File: src/rtl/serial_subtractor_pkg.sv
// serial_subtractor_pkg: shared FSM state type and digit-count helpers for the serial subtractor
package serial_subtractor_pkg;

    typedef enum logic {IDLE, RUN} state_t;

    function automatic int calc_ndig(input int data_w, input int digit_w);
        return data_w / digit_w;
    endfunction

    function automatic int calc_cnt_w(input int ndig);
        return (ndig > 1) ? $clog2(ndig) : 1;
    endfunction

endpackage

File: src/rtl/serial_subtractor_full_subtractor.sv
// full_subtractor: 1-bit borrow-ripple cell computing a - b - bin
module full_subtractor (
    input  logic a,
    input  logic b,
    input  logic bin,
    output logic d,
    output logic bout
);

    assign d    = a ^ b ^ bin;
    assign bout = (~a & b) | (~(a ^ b) & bin);

endmodule

File: src/rtl/serial_subtractor.sv
// serial_subtractor: multi-cycle a - b, DIGIT_WIDTH bits per cycle LSD first; SERIAL_SUB_OVERFLOW_EN adds out_overflow
module serial_subtractor
    import serial_subtractor_pkg::*;
#(
    parameter int DATA_WIDTH  = 32,
    parameter int DIGIT_WIDTH = 8
) (
    input  logic                  clk,
    input  logic                  rst,
    input  logic                  enable,
    input  logic                  start,
    input  logic [DATA_WIDTH-1:0] in_sub_a,
    input  logic [DATA_WIDTH-1:0] in_sub_b,
    output logic [DATA_WIDTH-1:0] out_sub_result,
    output logic                  out_borrow,
    output logic                  busy,
    output logic                  done
`ifdef SERIAL_SUB_OVERFLOW_EN
    ,
    output logic                  out_overflow
`endif
);

    localparam int NDIG = calc_ndig(DATA_WIDTH, DIGIT_WIDTH);
    localparam int CW   = calc_cnt_w(NDIG);

    state_t                 state;
    logic [CW-1:0]          cnt;
    logic [DATA_WIDTH-1:0]  a_r;
    logic [DATA_WIDTH-1:0]  b_r;
    logic                   borrow;
    logic [DIGIT_WIDTH-1:0] a_dig;
    logic [DIGIT_WIDTH-1:0] b_dig;
    logic [DIGIT_WIDTH-1:0] d_dig;
    logic [DIGIT_WIDTH:0]   bc;
    logic                   last;

    assign last  = cnt == CW'(NDIG - 1);
    assign bc[0] = borrow;

    // select the operand digits addressed by the digit counter
    always_comb begin
        a_dig = '0;
        b_dig = '0;
        for (int i = 0; i < NDIG; i++) begin
            if (cnt == CW'(i)) begin
                a_dig = a_r[i*DIGIT_WIDTH +: DIGIT_WIDTH];
                b_dig = b_r[i*DIGIT_WIDTH +: DIGIT_WIDTH];
            end
        end
    end

    for (genvar g = 0; g < DIGIT_WIDTH; g++) begin : g_cell
        full_subtractor u_fs (
            .a   (a_dig[g]),
            .b   (b_dig[g]),
            .bin (bc[g]),
            .d   (d_dig[g]),
            .bout(bc[g+1])
        );
    end

    // control FSM plus registered operands, result digits, borrow and handshake outputs
    always_ff @(posedge clk or posedge rst) begin
        if (rst) begin
            state          <= IDLE;
            cnt            <= '0;
            a_r            <= '0;
            b_r            <= '0;
            borrow         <= 1'b0;
            out_sub_result <= '0;
            out_borrow     <= 1'b0;
            busy           <= 1'b0;
            done           <= 1'b0;
`ifdef SERIAL_SUB_OVERFLOW_EN
            out_overflow   <= 1'b0;
`endif
        end else if (enable) begin
            done <= 1'b0;
            case (state)
                IDLE: begin
                    if (start) begin
                        a_r    <= in_sub_a;
                        b_r    <= in_sub_b;
                        borrow <= 1'b0;
                        cnt    <= '0;
                        busy   <= 1'b1;
                        state  <= RUN;
                    end
                end
                RUN: begin
                    for (int i = 0; i < NDIG; i++)
                        if (cnt == CW'(i)) out_sub_result[i*DIGIT_WIDTH +: DIGIT_WIDTH] <= d_dig;
                    borrow <= bc[DIGIT_WIDTH];
                    cnt    <= last ? '0 : cnt + 1'b1;
                    if (last) begin
                        state      <= IDLE;
                        busy       <= 1'b0;
                        done       <= 1'b1;
                        out_borrow <= bc[DIGIT_WIDTH];
`ifdef SERIAL_SUB_OVERFLOW_EN
                        out_overflow <= (a_r[DATA_WIDTH-1] != b_r[DATA_WIDTH-1]) &&
                                        (d_dig[DIGIT_WIDTH-1] != a_r[DATA_WIDTH-1]);
`endif
                    end
                end
                default: state <= IDLE;
            endcase
        end
    end

endmodule

File: config.mk
export PLATFORM = ihp-sg13g2
export DESIGN_NAME = serial_subtractor
export DESIGN_NICKNAME = d
export VERILOG_FILES = /design/src/rtl/serial_subtractor_pkg.sv /design/src/rtl/serial_subtractor_full_subtractor.sv /design/src/rtl/serial_subtractor.sv
export SDC_FILE = /design/constraint.sdc
export NUM_CORES = 1
export LEC_CHECK = 0
export ABC_CLOCK_PERIOD_IN_PS = 7000
export BUFFER_PORTS_ARGS = -buffer_cell sg13g2_buf_2
export CELL_PAD_IN_SITES_DETAIL_PLACEMENT = 1
export CELL_PAD_IN_SITES_GLOBAL_PLACEMENT = 1
export CORE_MARGIN = 35
export CORE_UTILIZATION = 50
export CTS_BUF_LIST = sg13g2_buf_16
export DETAILED_ROUTE_END_ITERATION = 12
export PLACE_DENSITY_LB_ADDON = 0.1
export SLEW_MARGIN = 20
export SYNTH_ARGS = -nofsm -noshare
export SYNTH_HDL_FRONTEND = slang
export SYNTH_HIERARCHICAL = 1
export SYNTH_SLANG_ARGS = --single-unit
File: constraint.sdc
create_clock -name clk -period 7 [get_ports clk]
set_clock_uncertainty 0.15 [all_clocks]
set_input_delay 1.4 -clock clk [delete_from_list [all_inputs] [get_ports clk]]
set_output_delay 1.4 -clock clk [all_outputs]
set_load 0.02 [all_outputs]
Word level (Yosys, flattened, before mapping)
Index checks and enable logic that the tools add are counted.

word-level totals
  register bits = 103
  bits in latches = 0
  RAM bits = 0
  bits in read-only memories = 0
  word-level logic and storage cells = 104
  memories = 0

cells by class
  add/sub/neg operators = 1
  $mul = 0
  divide/modulo/power cells = 0
  magnitude comparators = 0
  eq/ne operators = 5
  shifts and indexed selects = 0
  mux-type cells = 21
  bitwise operators = 57
  reduce and logical (&&, ||, !) cells = 8

operators by type and width
  operator                                                         number
  8-bit 2-to-1 mux                                                 8
  3-bit AND reduction                                              6
  1-bit inverter                                                   17
  1-bit bitwise AND                                                16
  1-bit XOR                                                        16
  1-bit OR                                                         8
  1-bit 2-to-1 mux                                                 7
  1-bit case mux with 2 select lines                               3
  2-bit == test, second input constant                             2
  2-bit 2-to-1 mux                                                 2
  2-bit case mux with 2 select lines                               1
  2-bit by 1-bit adder with 2-bit output, second input constant    1
  2-bit by 1-bit == test with 1-bit output, second input constant  1
  2-bit logical NOT                                                1
  2-bit by 1-bit != test with 1-bit output, second input constant  1
  2-bit != test, second input constant                             1
  2-bit AND reduction                                              1

Longest topological paths before layout
Gate-level depths: netlist of run 1.

  word-level depth = 24
  mapped depth = 21
  mapped depth without buffers = 19

Hierarchy
Netlist of run 1, hierarchy kept.

modules (own cells, without submodules)
  module             instances  cells each  area each (um2)  sequential area each (um2)
  serial_subtractor  1          258         7,988.8          5,045.8
  full_subtractor    8          5           52.6             0.0

Worst setup path before layout of run 1
Ideal clock, no wire load.

  path type = register to register
  start = register cnt[0]
  end = register out_sub_result[31]
  library setup time = 0.119 ns
  arrival time = 2.378 ns
  slack = 4.353 ns
  stages on the path, launching flop included = 21
  period minus slack after synthesis = 2.647 ns
  cell sequence = dfrbpq_1 > buf_8 > buf_4 > mux4_1 > nor2_1 > o21ai_1 > nor2_1 > o21ai_1 > nor2_1 > o21ai_1 > nor2_1 > o21ai_1 > nor2_1 > o21ai_1 > nor2_1 > o21ai_1 > nor2_1 > o21ai_1 > xnor2_1 > xnor2_1 > mux2_1

between the ends
  longest elaborated chain between the ends = 22
  elaborated cells on any way between the ends = 57
  those cells by class = eq/ne: 3; mux: 8; bitwise: 44; reduce/logical: 2

ends and longest elaborated chain
  element                         line                                     source
  start, declared                 serial_subtractor.sv:28                  logic [CW-1:0] cnt;
  start signal, assigned          serial_subtractor.sv:95                  cnt <= last ? '0 : cnt + 1'b1;
  2-bit logical NOT               serial_subtractor.sv:46                  if (cnt == CW'(i)) begin
  8-bit 2-to-1 mux (3 in series)  serial_subtractor.sv:46
  8-bit 2-to-1 mux (*)            serial_subtractor.sv:46
  named net b_dig[0]              serial_subtractor.sv:33                  logic [DIGIT_WIDTH-1:0] b_dig;
  1-bit XOR                       serial_subtractor_full_subtractor.sv:11  assign bout = (~a & b) | (~(a ^ b) & bin);
  1-bit inverter                  serial_subtractor_full_subtractor.sv:11
  1-bit bitwise AND               serial_subtractor_full_subtractor.sv:11
  1-bit OR (*)                    serial_subtractor_full_subtractor.sv:11
  named net bc[1]                 serial_subtractor.sv:35                  logic [DIGIT_WIDTH:0] bc;
  [... 2 more ...]                n/a
  named net bc[2]                 serial_subtractor.sv:35
  [... 2 more ...]                n/a
  named net bc[3]                 serial_subtractor.sv:35
  [... 2 more ...]                n/a
  named net bc[4]                 serial_subtractor.sv:35
  [... 2 more ...]                n/a
  named net bc[5]                 serial_subtractor.sv:35
  1-bit bitwise AND (*)           serial_subtractor_full_subtractor.sv:11
  1-bit OR (*)                    serial_subtractor_full_subtractor.sv:11
  named net bc[6]                 serial_subtractor.sv:35
  1-bit bitwise AND (*)           serial_subtractor_full_subtractor.sv:11
  1-bit OR (*)                    serial_subtractor_full_subtractor.sv:11
  named net bc[7]                 serial_subtractor.sv:35
  1-bit XOR (*)                   serial_subtractor_full_subtractor.sv:10  assign d = a ^ b ^ bin;
  named net d_dig[7]              serial_subtractor.sv:34                  logic [DIGIT_WIDTH-1:0] d_dig;
  end signal, assigned by index   serial_subtractor.sv:93                  if (cnt == CW'(i)) out_sub_result[i*DIGIT_WIDTH +: DIGIT_WIDTH] <= d_dig;
  end, declared                   serial_subtractor.sv:14                  output logic [DATA_WIDTH-1:0] out_sub_result,

The timed path passes the listed nets; every way through them passes the cells marked *.
A chain may end at the register's enable or synchronous reset.

Worst setup path after layout of run 1
  start = register cnt[1]
  end = register out_sub_result[31]

Same word-level chain as after synthesis.

==> results of run 1 <==
## cell type report
| class | count | share of cell area |
|---|---|---|
| flip-flops and latches | 103 | 0.5014 |
| repair buffers | 135 | 0.1157 |
| multi-input cells | 176 | 0.2998 |
| clock buffers | 17 | 0.07662 |
| inverters | 3 | 0.001622 |
| clock inverters | 9 | 0.004867 |
## final timing paths
| path | startpoint | slack (ps) | cells past startpoint | end |
|---|---|---|---|---|
| setup reg to reg | cnt[1] | 3740 | 19 | out_sub_result[31] |
| hold reg to reg | done | 140 | 2 | done |
| min in group asynchronous | rst | 1330 | 2 | a_r[19] |
| hold / removal | done | 140 | 2 | done |
| setup / recovery | cnt[1] | 3740 | 19 | out_sub_result[31] |
| max in group asynchronous | rst | 4210 | 7 | out_sub_result[30] |
## sequential cells by signal, summed over array words and instances, names as in the netlist
name / cells
a_r: 32
cnt: 2
out_sub_result: 32
borrow: 1
done: 1
out_borrow: 1
state: 1
busy: 1
b_r: 32
## cell families (layout without fill, tap and decap cells)
group           count (synthesis)  in the layout  synth area share
buf+inv                        19            164           0.04121
compound gates                 14             14           0.01575
mux                           113            113            0.2818
flops                         103            103            0.6000
xor+xnor                       16             16           0.02762
simple gates                   33             33           0.03366
## synthesized netlist by cell type
library cell / instances / share of area
a21o_1: 1 / 0.0015
a21oi_1: 1 / 0.0011
a22oi_1: 1 / 0.0013
and3_1: 1 / 0.0015
buf_2: 2 / 0.0022
buf_4: 2 / 0.0035
buf_8: 12 / 0.034
dfrbpq_1: 103 / 0.60
inv_1: 3 / 0.0019
mux2_1: 97 / 0.21
mux4_1: 16 / 0.072
nand2_1: 14 / 0.012
nand2_2: 1 / 0.0013
nand3_1: 2 / 0.0022
nand3b_1: 1 / 0.0015
nand4_1: 1 / 0.0013
nor2_1: 8 / 0.0069
nor2_2: 1 / 0.0013
nor2b_2: 3 / 0.0045
o21ai_1: 11 / 0.012
or2_1: 1 / 0.0011
xnor2_1: 16 / 0.028
## worst min-delay path, delay by kind of cell (launching register included)
kind | cells | cell delay (ps)
AOI/OAI and AO/OA | 1 | 50
buffers and inverters | 1 | 30
DFF | 1 | 170
## layer usage
layer | share of wire | GRT usage | vias to the layer above
Metal5 | 0 | 0 | -
Metal1 | - | - | 1458
Metal2 | 0.53 | 0.1367 | 1219
Metal4 | 0.0016 | 0 | 0
Metal3 | 0.46 | 0.09389 | 8
## stage by stage
stage / instances / hold WS [ps] / area, um2
3_3_place_gp: 417 / 130.5 / 9244
4_1_cts: 443 / 143.5 / 10060
6_report: 443 / 138.0 / 10060
2_1_floorplan: 298 / 137.9 / 8410
5_1_grt: 443 / 171.6 / 10060
3_5_place_dp: 417 / 134.3 / 9244
==> qor.csv, run 1 <==
metric;value;unit
min_period;3262;ps
fmax;0.3066;GHz
grt_start_max_net_pins;17;
route.detailed.drc;0;
root_buffer;buf_16;
worstPathMaxFanout;8;
max_stage_delay;330;ps
ctsHoldBuffers;0;
required;6950;ps
place_ws;3723;ps
worst_pin_slew;367.6;ps
slew_viol_final;0;
ys_types;22;
initial_core_util;0.5202;
worstPathCellList;buf_1, mux4_1, nor2_1, o21ai_1, nor2_1, o21ai_1, nor2_1, o21ai_1, nor2_1, o21ai_1, nor2_1, o21ai_1, nor2_1, o21ai_1, nor2_1, o21ai_1, xnor2_1, xnor2_1, mux2_1;
port_buffers;102;
fp.dieW;199.7;um
viasPerCell;6.061;
final_common_cell;dfrbpq_1;
cap_viol_max_count;0;
hold_viol_final;0;
die_area;0.03988;mm2
grt_overflow_total;0;
fin_crit_sh;0.4660;
post_cts_resized;0;
failed_checks;max-fanout violations;
multi_input_area;0.003017;mm2
ant_nets;0;
grt_first_pass_wirelength;24410;um
drt_iter0_drc;137;
startpoint_type;flop;
drive_gt1_frac;0.2799;
place_congestion;0.5309;
timing.critical_path.buf_inv;1;
cts_setup_buffers;0;
cts.sink_count;103;
yosysSeqAreaShare;0.6000;
avgRoutedWirePerCell;37.62;um
totalWireLength;16670;um
setup_viol;0;
syn-cell-area;0.008410;mm2
fillCellCount;881;
clock_latency;210;ps
cts_max_level;4;
first_pass_iters;4;
dr_total_vias;2685;
core;0.01617;mm2
grt_pass1_vias;3202;
wl_metal2;8896;um
io_pins;103;
drv_fanout;1;
setup_tns;0;ps
yosys_warnings;11;
finalNetCount;504;
area_delta_synth_final;19.68;%
crit_arrival;3210;ps
critPathKind;flop to flop;
hold_path_class;flop to flop;
synth_cells;298;
fin_ws;3738;ps
synth_area_per_cell;28.22;um2
syn_nets;366;
cts_buffers;17;
relSlewSlack;0.8534;
grt_util_all_layers;0.05656;
regArea;0.005046;mm2
fin_util;0.6226;
wl_metal3;7745;um
crit_family;compound AO/OA/AOI/OAI gates;
clk_pin_slew;30;ps
antenna_cells;0;
status;complete, but fails checks;
final_cell_mix;dfrbpq_1 (103), buf_2 (102), mux2_1 (97);
antenna_found_initial;0;
clk_path_buf_depth;2;
placementRows;33;
slowest_stage;buf_1;
wl_metal4;26;um
die_y;199.7;um
worst_setup_path_end_kind;flop;
synth-seq-cells;103;
dp_hpwl;13680;um
n_tap_cell;0;
rsz0062_at_grt;no;
cts_tree;done;
Power of run 1 is left out: the tool's default activity adds up to more than one toggle a clock period on the data nets, which glitch-free logic cannot reach.
==> run 2: changes to the inputs <==
Settings changed: ABC_CLOCK_PERIOD_IN_PS 7000 to 2800, CORE_UTILIZATION 50 to 42.
Clock period 7 ns to 2.8 ns, I/O delays scaled along.
==> run 2 against run 1 <==
  * The flow still finishes with violations (max-fanout violations)
  * Utilization decreased by 9.0 points
  * First-iteration DRC count down 18%
  * Maximum frequency rose by 20%
  * Clock-buffer cell count is the same
  * Register-to-register slack worse by 3700 ps
  * Worst hold slack better by 4.3 ps
  * Global-route usage decreased by 0.40 points
  * Worst setup slack lost 3700 ps
  * Critical path type unchanged
  * Largest cell class unchanged
  * Highest routed layer unchanged
==> qor.csv, run 2 (synthesized netlist as in run 1, its figures left out) <==
metric;value;unit;change
final_cell_mix;buf_2 (105), dfrbpq_1 (101), mux2_1 (97);;
crit_family;compound AO/OA/AOI/OAI gates;;
reg2reg_depth;21;;+2
crit_arrival;2670;ps;-540 ps
core;0.01920;mm2;+19%
startpoint_type;flop;;
cts_tree;done;;
worstHoldEndpoint;done;;
required;2750;ps;-4200 ps
cts.sink_count;103;;unchanged
hold_viol_final;0;;unchanged
failed_checks;max-fanout violations;;
dr_total_vias;2789;;+3.9%
route.detailed.drc;0;;unchanged
finalNetCount;524;;+4.0%
cp_common_cell;o21ai_1;;
n_tap_cell;0;;unchanged
grtUsagemetal4;0;;unchanged
die_y;211.5;um;+5.9%
grt_use_metal3;0.09349;;-0.0003939
grt_util_all_layers;0.05255;;-0.004010
ant_nets;0;;unchanged
grt.busiest_layer;Metal2;;
hold_path_class;flop to flop;;
drt_iter0_drc;112;;-18%
timing.critical_path.buf_inv;3;;+2
dp_hpwl;14070;um;+2.9%
worstPathCellList;mux4_1, nor2_2, o21ai_1, nor2_1, o21ai_1, buf_2, nand2_2, o21ai_1, nor2_1, o21ai_1, nor2_1, o21ai_1, buf_1, nand2_1, o21ai_1, buf_1, nand2_1, o21ai_1, xnor2_1, xnor2_1, mux2_1;;
grt_overflow_total;0;;unchanged
cap_viol_max_count;0;;unchanged
die_area;0.04473;mm2;+12%
viasPerCell;6.024;;-0.61%
reg_top3;a_r (32), b_r (32), out_sub_result (32);;
port_buffers;102;;unchanged
critPathKind;flop to flop;;
ctsHoldBuffers;0;;unchanged
worst_pin_slew;338.1;ps;-29.50 ps
min-delay-start;done;;
final_common_cell;buf_2;;
placementRows;36;;+9.1%
initial_core_util;0.4379;;-0.08228
fin_crit_sh;0.9731;;+0.5072
worst_setup_path_end_kind;flop;;
antenna_found_initial;0;;unchanged
root_buffer;buf_16;;
slew_viol_final;0;;unchanged
grt_start_max_net_pins;17;;unchanged
min_period;2725;ps;-537.0 ps
r2r-end;out_sub_result[7];;
grt_pass1_vias;3207;;+0.16%
drive_gt1_frac;0.2829;;+0.003028
setup_viol;0;;unchanged
antenna_cells;0;;unchanged
clock_latency;220;ps;about the same
first_pass_iters;4;;unchanged
fp.dieW;211.5;um;+5.9%
io_pins;103;;unchanged
rsz0062_at_grt;yes;;
cts_max_level;4;;unchanged
max_stage_delay;240;ps;-90 ps
totalWireLength;17530;um;+5.2%
status;complete, but fails checks;;
use_metal2;0.1190;;-0.01774
cts_buffers;17;;unchanged
area_delta_synth_final;21.60;%;
relSlewSlack;0.8652;;+0.01177
drv_fanout;1;;unchanged
place_congestion;0.5263;;-0.87%
slowest_stage;mux4_1;;
fin_util;0.5325;;-0.09006
grt_first_pass_wirelength;25520;um;+4.6%
clk_path_buf_depth;2;;unchanged
avgRoutedWirePerCell;37.86;um;+0.63%
fmax;0.3670;GHz;+20%
rrSetupSlack;80;ps;-3660 ps
worstHoldPathCells;2;;unchanged
r2r-start;cnt[1];;
worstPathMaxFanout;4;;-4
clk_pin_slew;30;ps;about the same
-- run 2: cell types whose count changed in the layout (fill, tap and decap cells not counted) --
cell,before,now
nor2_1,8,7
nand2_1,14,13
buf_2,102,105
nand2_2,1,2
nor2_2,1,2
buf_1,33,50
dfrbpq_1,103,101
dfrbpq_2,0,2
-- run 2: cell type report --
class	instances	area [um2]
clock buffers	17	771.1
clock inverters	9	48.99
fillers	1131	8978
inverters	3	16.33
multi-input cells	176	3025
flip-flops and latches	103	5049
repair buffers	155	1315
-- run 2: worst max path at each step --
| stage | depth (start not counted) | from | endpoint | slack, ps |
|---|---|---|---|---|
| floorplan | 1 | rst | a_r[0] | 110 |
| global placement | 16 | cnt[0] | out_sub_result[31] | 60 |
| detailed placement | 16 | cnt[0] | out_sub_result[7] | -60 |
| CTS | 18 | cnt[1] | out_sub_result[7] | 8 |
| global route | 21 | cnt[1] | out_sub_result[7] | -180 |
| finish | 21 | cnt[1] | out_sub_result[7] | 80 |
-- run 2: worst min-delay path, stage by stage (launching register included) --
cell and delay [ps]:
dfrbpq_1 170, inv_1 40, o21ai_1 50
-- run 2: layer usage --
layer / vias to the layer above / part of all wire / wire length (um)
Metal3: 11 / 0.50 / 8770
Metal1: 1499 / - / -
Metal5: - / 0 / 0
Metal4: 0 / 0.0018 / 31
Metal2: 1279 / 0.50 / 8728
-- run 2: timing repair --
item,in CTS,in global routing
setup endpoints to repair,4,9
endpoints found under the hold margin,0,0
cloned,0,0
setup buffers,1,15
resized for setup,1,5
pin swaps,2,12
-- run 2: metrics by stage --
stage / cell area (um2) / instances / setup TNS, ps / hold slack, ps / setup slack (ps)
final: 10230 / 463 / 0 / 142.3 / 75.25
after global routing: 10230 / 463 / -1807 / 165.2 / -181.8
after CTS: 10110 / 449 / 0 / 147.8 / 7.888
after detailed placement: 9281 / 422 / -219.3 / 139.8 / -64.38
after global placement: 9281 / 422 / 0 / 129.8 / 64.44
after floorplan: 8410 / 298 / 0 / 137.9 / 110.4
Power of run 2 is left out for the same reason.
==> run 3: changes to the inputs <==
Settings changed: CORE_UTILIZATION 42 to 37.
==> run 3 against run 2 <==
  * Worst setup slack better by 73 ps
  * Sequential share of layout area increased by 0.13 points
  * Die area rose by 8.9%
  * Clock-buffer cell count stayed put
  * Register-to-register slack improved by 70 ps
  * The run still ends with max-fanout violations unresolved
  * Via count is 1.5% lower
==> qor.csv, run 3 (synthesized netlist as in run 1, its figures left out) <==
metric;value;unit;change
place_ws;25.86;ps;+90.25 ps
clock_latency;220;ps;about the same
setup_viol;0;;unchanged
startpoint_type;flop;;
reg2reg_depth;23;;+9.5%
cts_max_level;4;;unchanged
grt_pass1_vias;3180;;-0.84%
initial_core_util;0.3785;;-0.05943
fmax;0.3771;GHz;+2.8%
multi_input_area;0.003028;mm2;+0.12%
min_period;2652;ps;-73.19 ps
required;2750;ps;about the same
avgRoutedWirePerCell;38.69;um;+2.2%
io_pins;103;;unchanged
drt_iter0_drc;87;;-22%
totalWireLength;17720;um;+1.1%
route.detailed.drc;0;;unchanged
antenna_found_initial;0;;unchanged
regArea;0.005049;mm2;unchanged
cp_common_cell;o21ai_1;;
reg_top3;a_r (32), b_r (32), out_sub_result (32);;
grt_first_pass_wirelength;25390;um;-0.51%
hold_viol_final;0;;unchanged
r2r-start;cnt[1];;
drv_fanout;1;;unchanged
fin_util;0.4590;;-0.07350
fp.dieW;220.8;um;+4.4%
failed_checks;max-fanout violations;;
place_congestion;0.5313;;+0.95%
crit_arrival;2600;ps;-70 ps
slew_viol_final;0;;unchanged
cts_tree;done;;
grt_util_all_layers;0.04869;;-0.003863
relSlewSlack;0.8714;;+0.006255
root_buffer;buf_16;;
min-delay-start;done;;
max_stage_delay;250;ps;about the same
worst_pin_slew;322.4;ps;-15.69 ps
critPathKind;flop to flop;;
final_cell_mix;buf_2 (108), dfrbpq_1 (101), mux2_1 (97);;
cts_buffers;17;;unchanged
dr_total_vias;2746;;-1.5%
placementRows;39;;+8.3%
worstHoldPathCells;2;;unchanged
n_tap_cell;0;;unchanged
fillCellCount;1372;;+21%
cap_viol_max_count;0;;unchanged
clk_pin_slew;30;ps;about the same
viasPerCell;5.996;;-0.47%
area_delta_synth_final;21.27;%;
worstPathMaxFanout;4;;unchanged
grt_overflow_total;0;;unchanged
hold-worst-slack;139.1;ps;-3.159 ps
cp-startpoint;cnt[1];;
cts.sink_count;103;;unchanged
die_area;0.04874;mm2;+8.9%
clk_path_buf_depth;2;;unchanged
antenna_cells;0;;unchanged
dp_hpwl;14410;um;+2.4%
fin_crit_sh;0.9470;;-0.02614
ant_nets;0;;unchanged
hold_path_class;flop to flop;;
status;complete, but fails checks;;
die_y;220.8;um;+4.4%
port_buffers;102;;unchanged
rsz0062_at_grt;yes;;
fin_ws;148.4;ps;+73.19 ps
final_common_cell;buf_2;;
slowest_stage;mux4_1;;
finalNetCount;519;;-0.95%
first_pass_iters;4;;unchanged
worstPathCellList;mux4_1, nor2_2, o21ai_1, nor2_1, o21ai_1, buf_2, nand2_2, o21ai_1, nor2_1, o21ai_1, buf_2, nand2_2, o21ai_1, buf_1, nand2_1, o21ai_1, nor2_1, o21ai_1, buf_1, nor2_1, o21ai_1, nand3_1, nand2_1;;
drive_gt1_frac;0.2948;;+0.01182
worst_setup_path_end_kind;flop;;
core;0.02222;mm2;+16%
grt_start_max_net_pins;17;;unchanged
-- run 3: cell types whose count changed in the layout (fill, tap and decap cells not counted) --
cell     change
buf_1        -8
buf_2        +3
nand2_1      -1
nand2_2      +1
-- run 3: layer usage --
metal   routed length (um)  global-route usage  vias to the layer above
Metal1                   -                   -                     1491
Metal2                8764              0.1052                     1245
Metal3                8933             0.09067                       10
Metal4                  20                   0                        0
Metal5                   0                   0                        -
-- run 3: timing repair --
action,CTS,global route
gates resized for setup,0,6
setup buffers,0,12
hold buffers,0,0
hold endpoints to repair,0,0
setup endpoints to repair,0,7
-- run 3: worst paths after layout --
kind                                      end  slack (ps)
min                                      done         140
max reg2reg                            borrow         150
min in group asynchronous  out_sub_result[22]         540
max                                    borrow         150
min reg2reg                              done         140
max in group asynchronous              b_r[2]        1310
-- run 3: stage by stage --
stage               TNS, ps  area, um2  cells
floorplan                 0       8410    298
global placement          0       9281    421
detailed placement        0       9281    421
CTS                       0      10100    447
global route         -566.7      10200    458
finish                    0      10200    458
-- run 3: area by class of cell --
type	instances	share of cell area
clock buffers	17	0.07561
multi-input cells	176	0.2969
clock inverters	9	0.004803
inverters	3	0.001601
repair buffers	150	0.1260
flip-flops and latches	103	0.4951
-- run 3: critical path, delay by kind of cell, from the launching register on --
family,cells,cell delay [ps]
compound gates,8,900
buf+inv,4,460
flops,1,200
mux,1,250
simple gates,10,600
Power of run 3 is left out for the same reason.
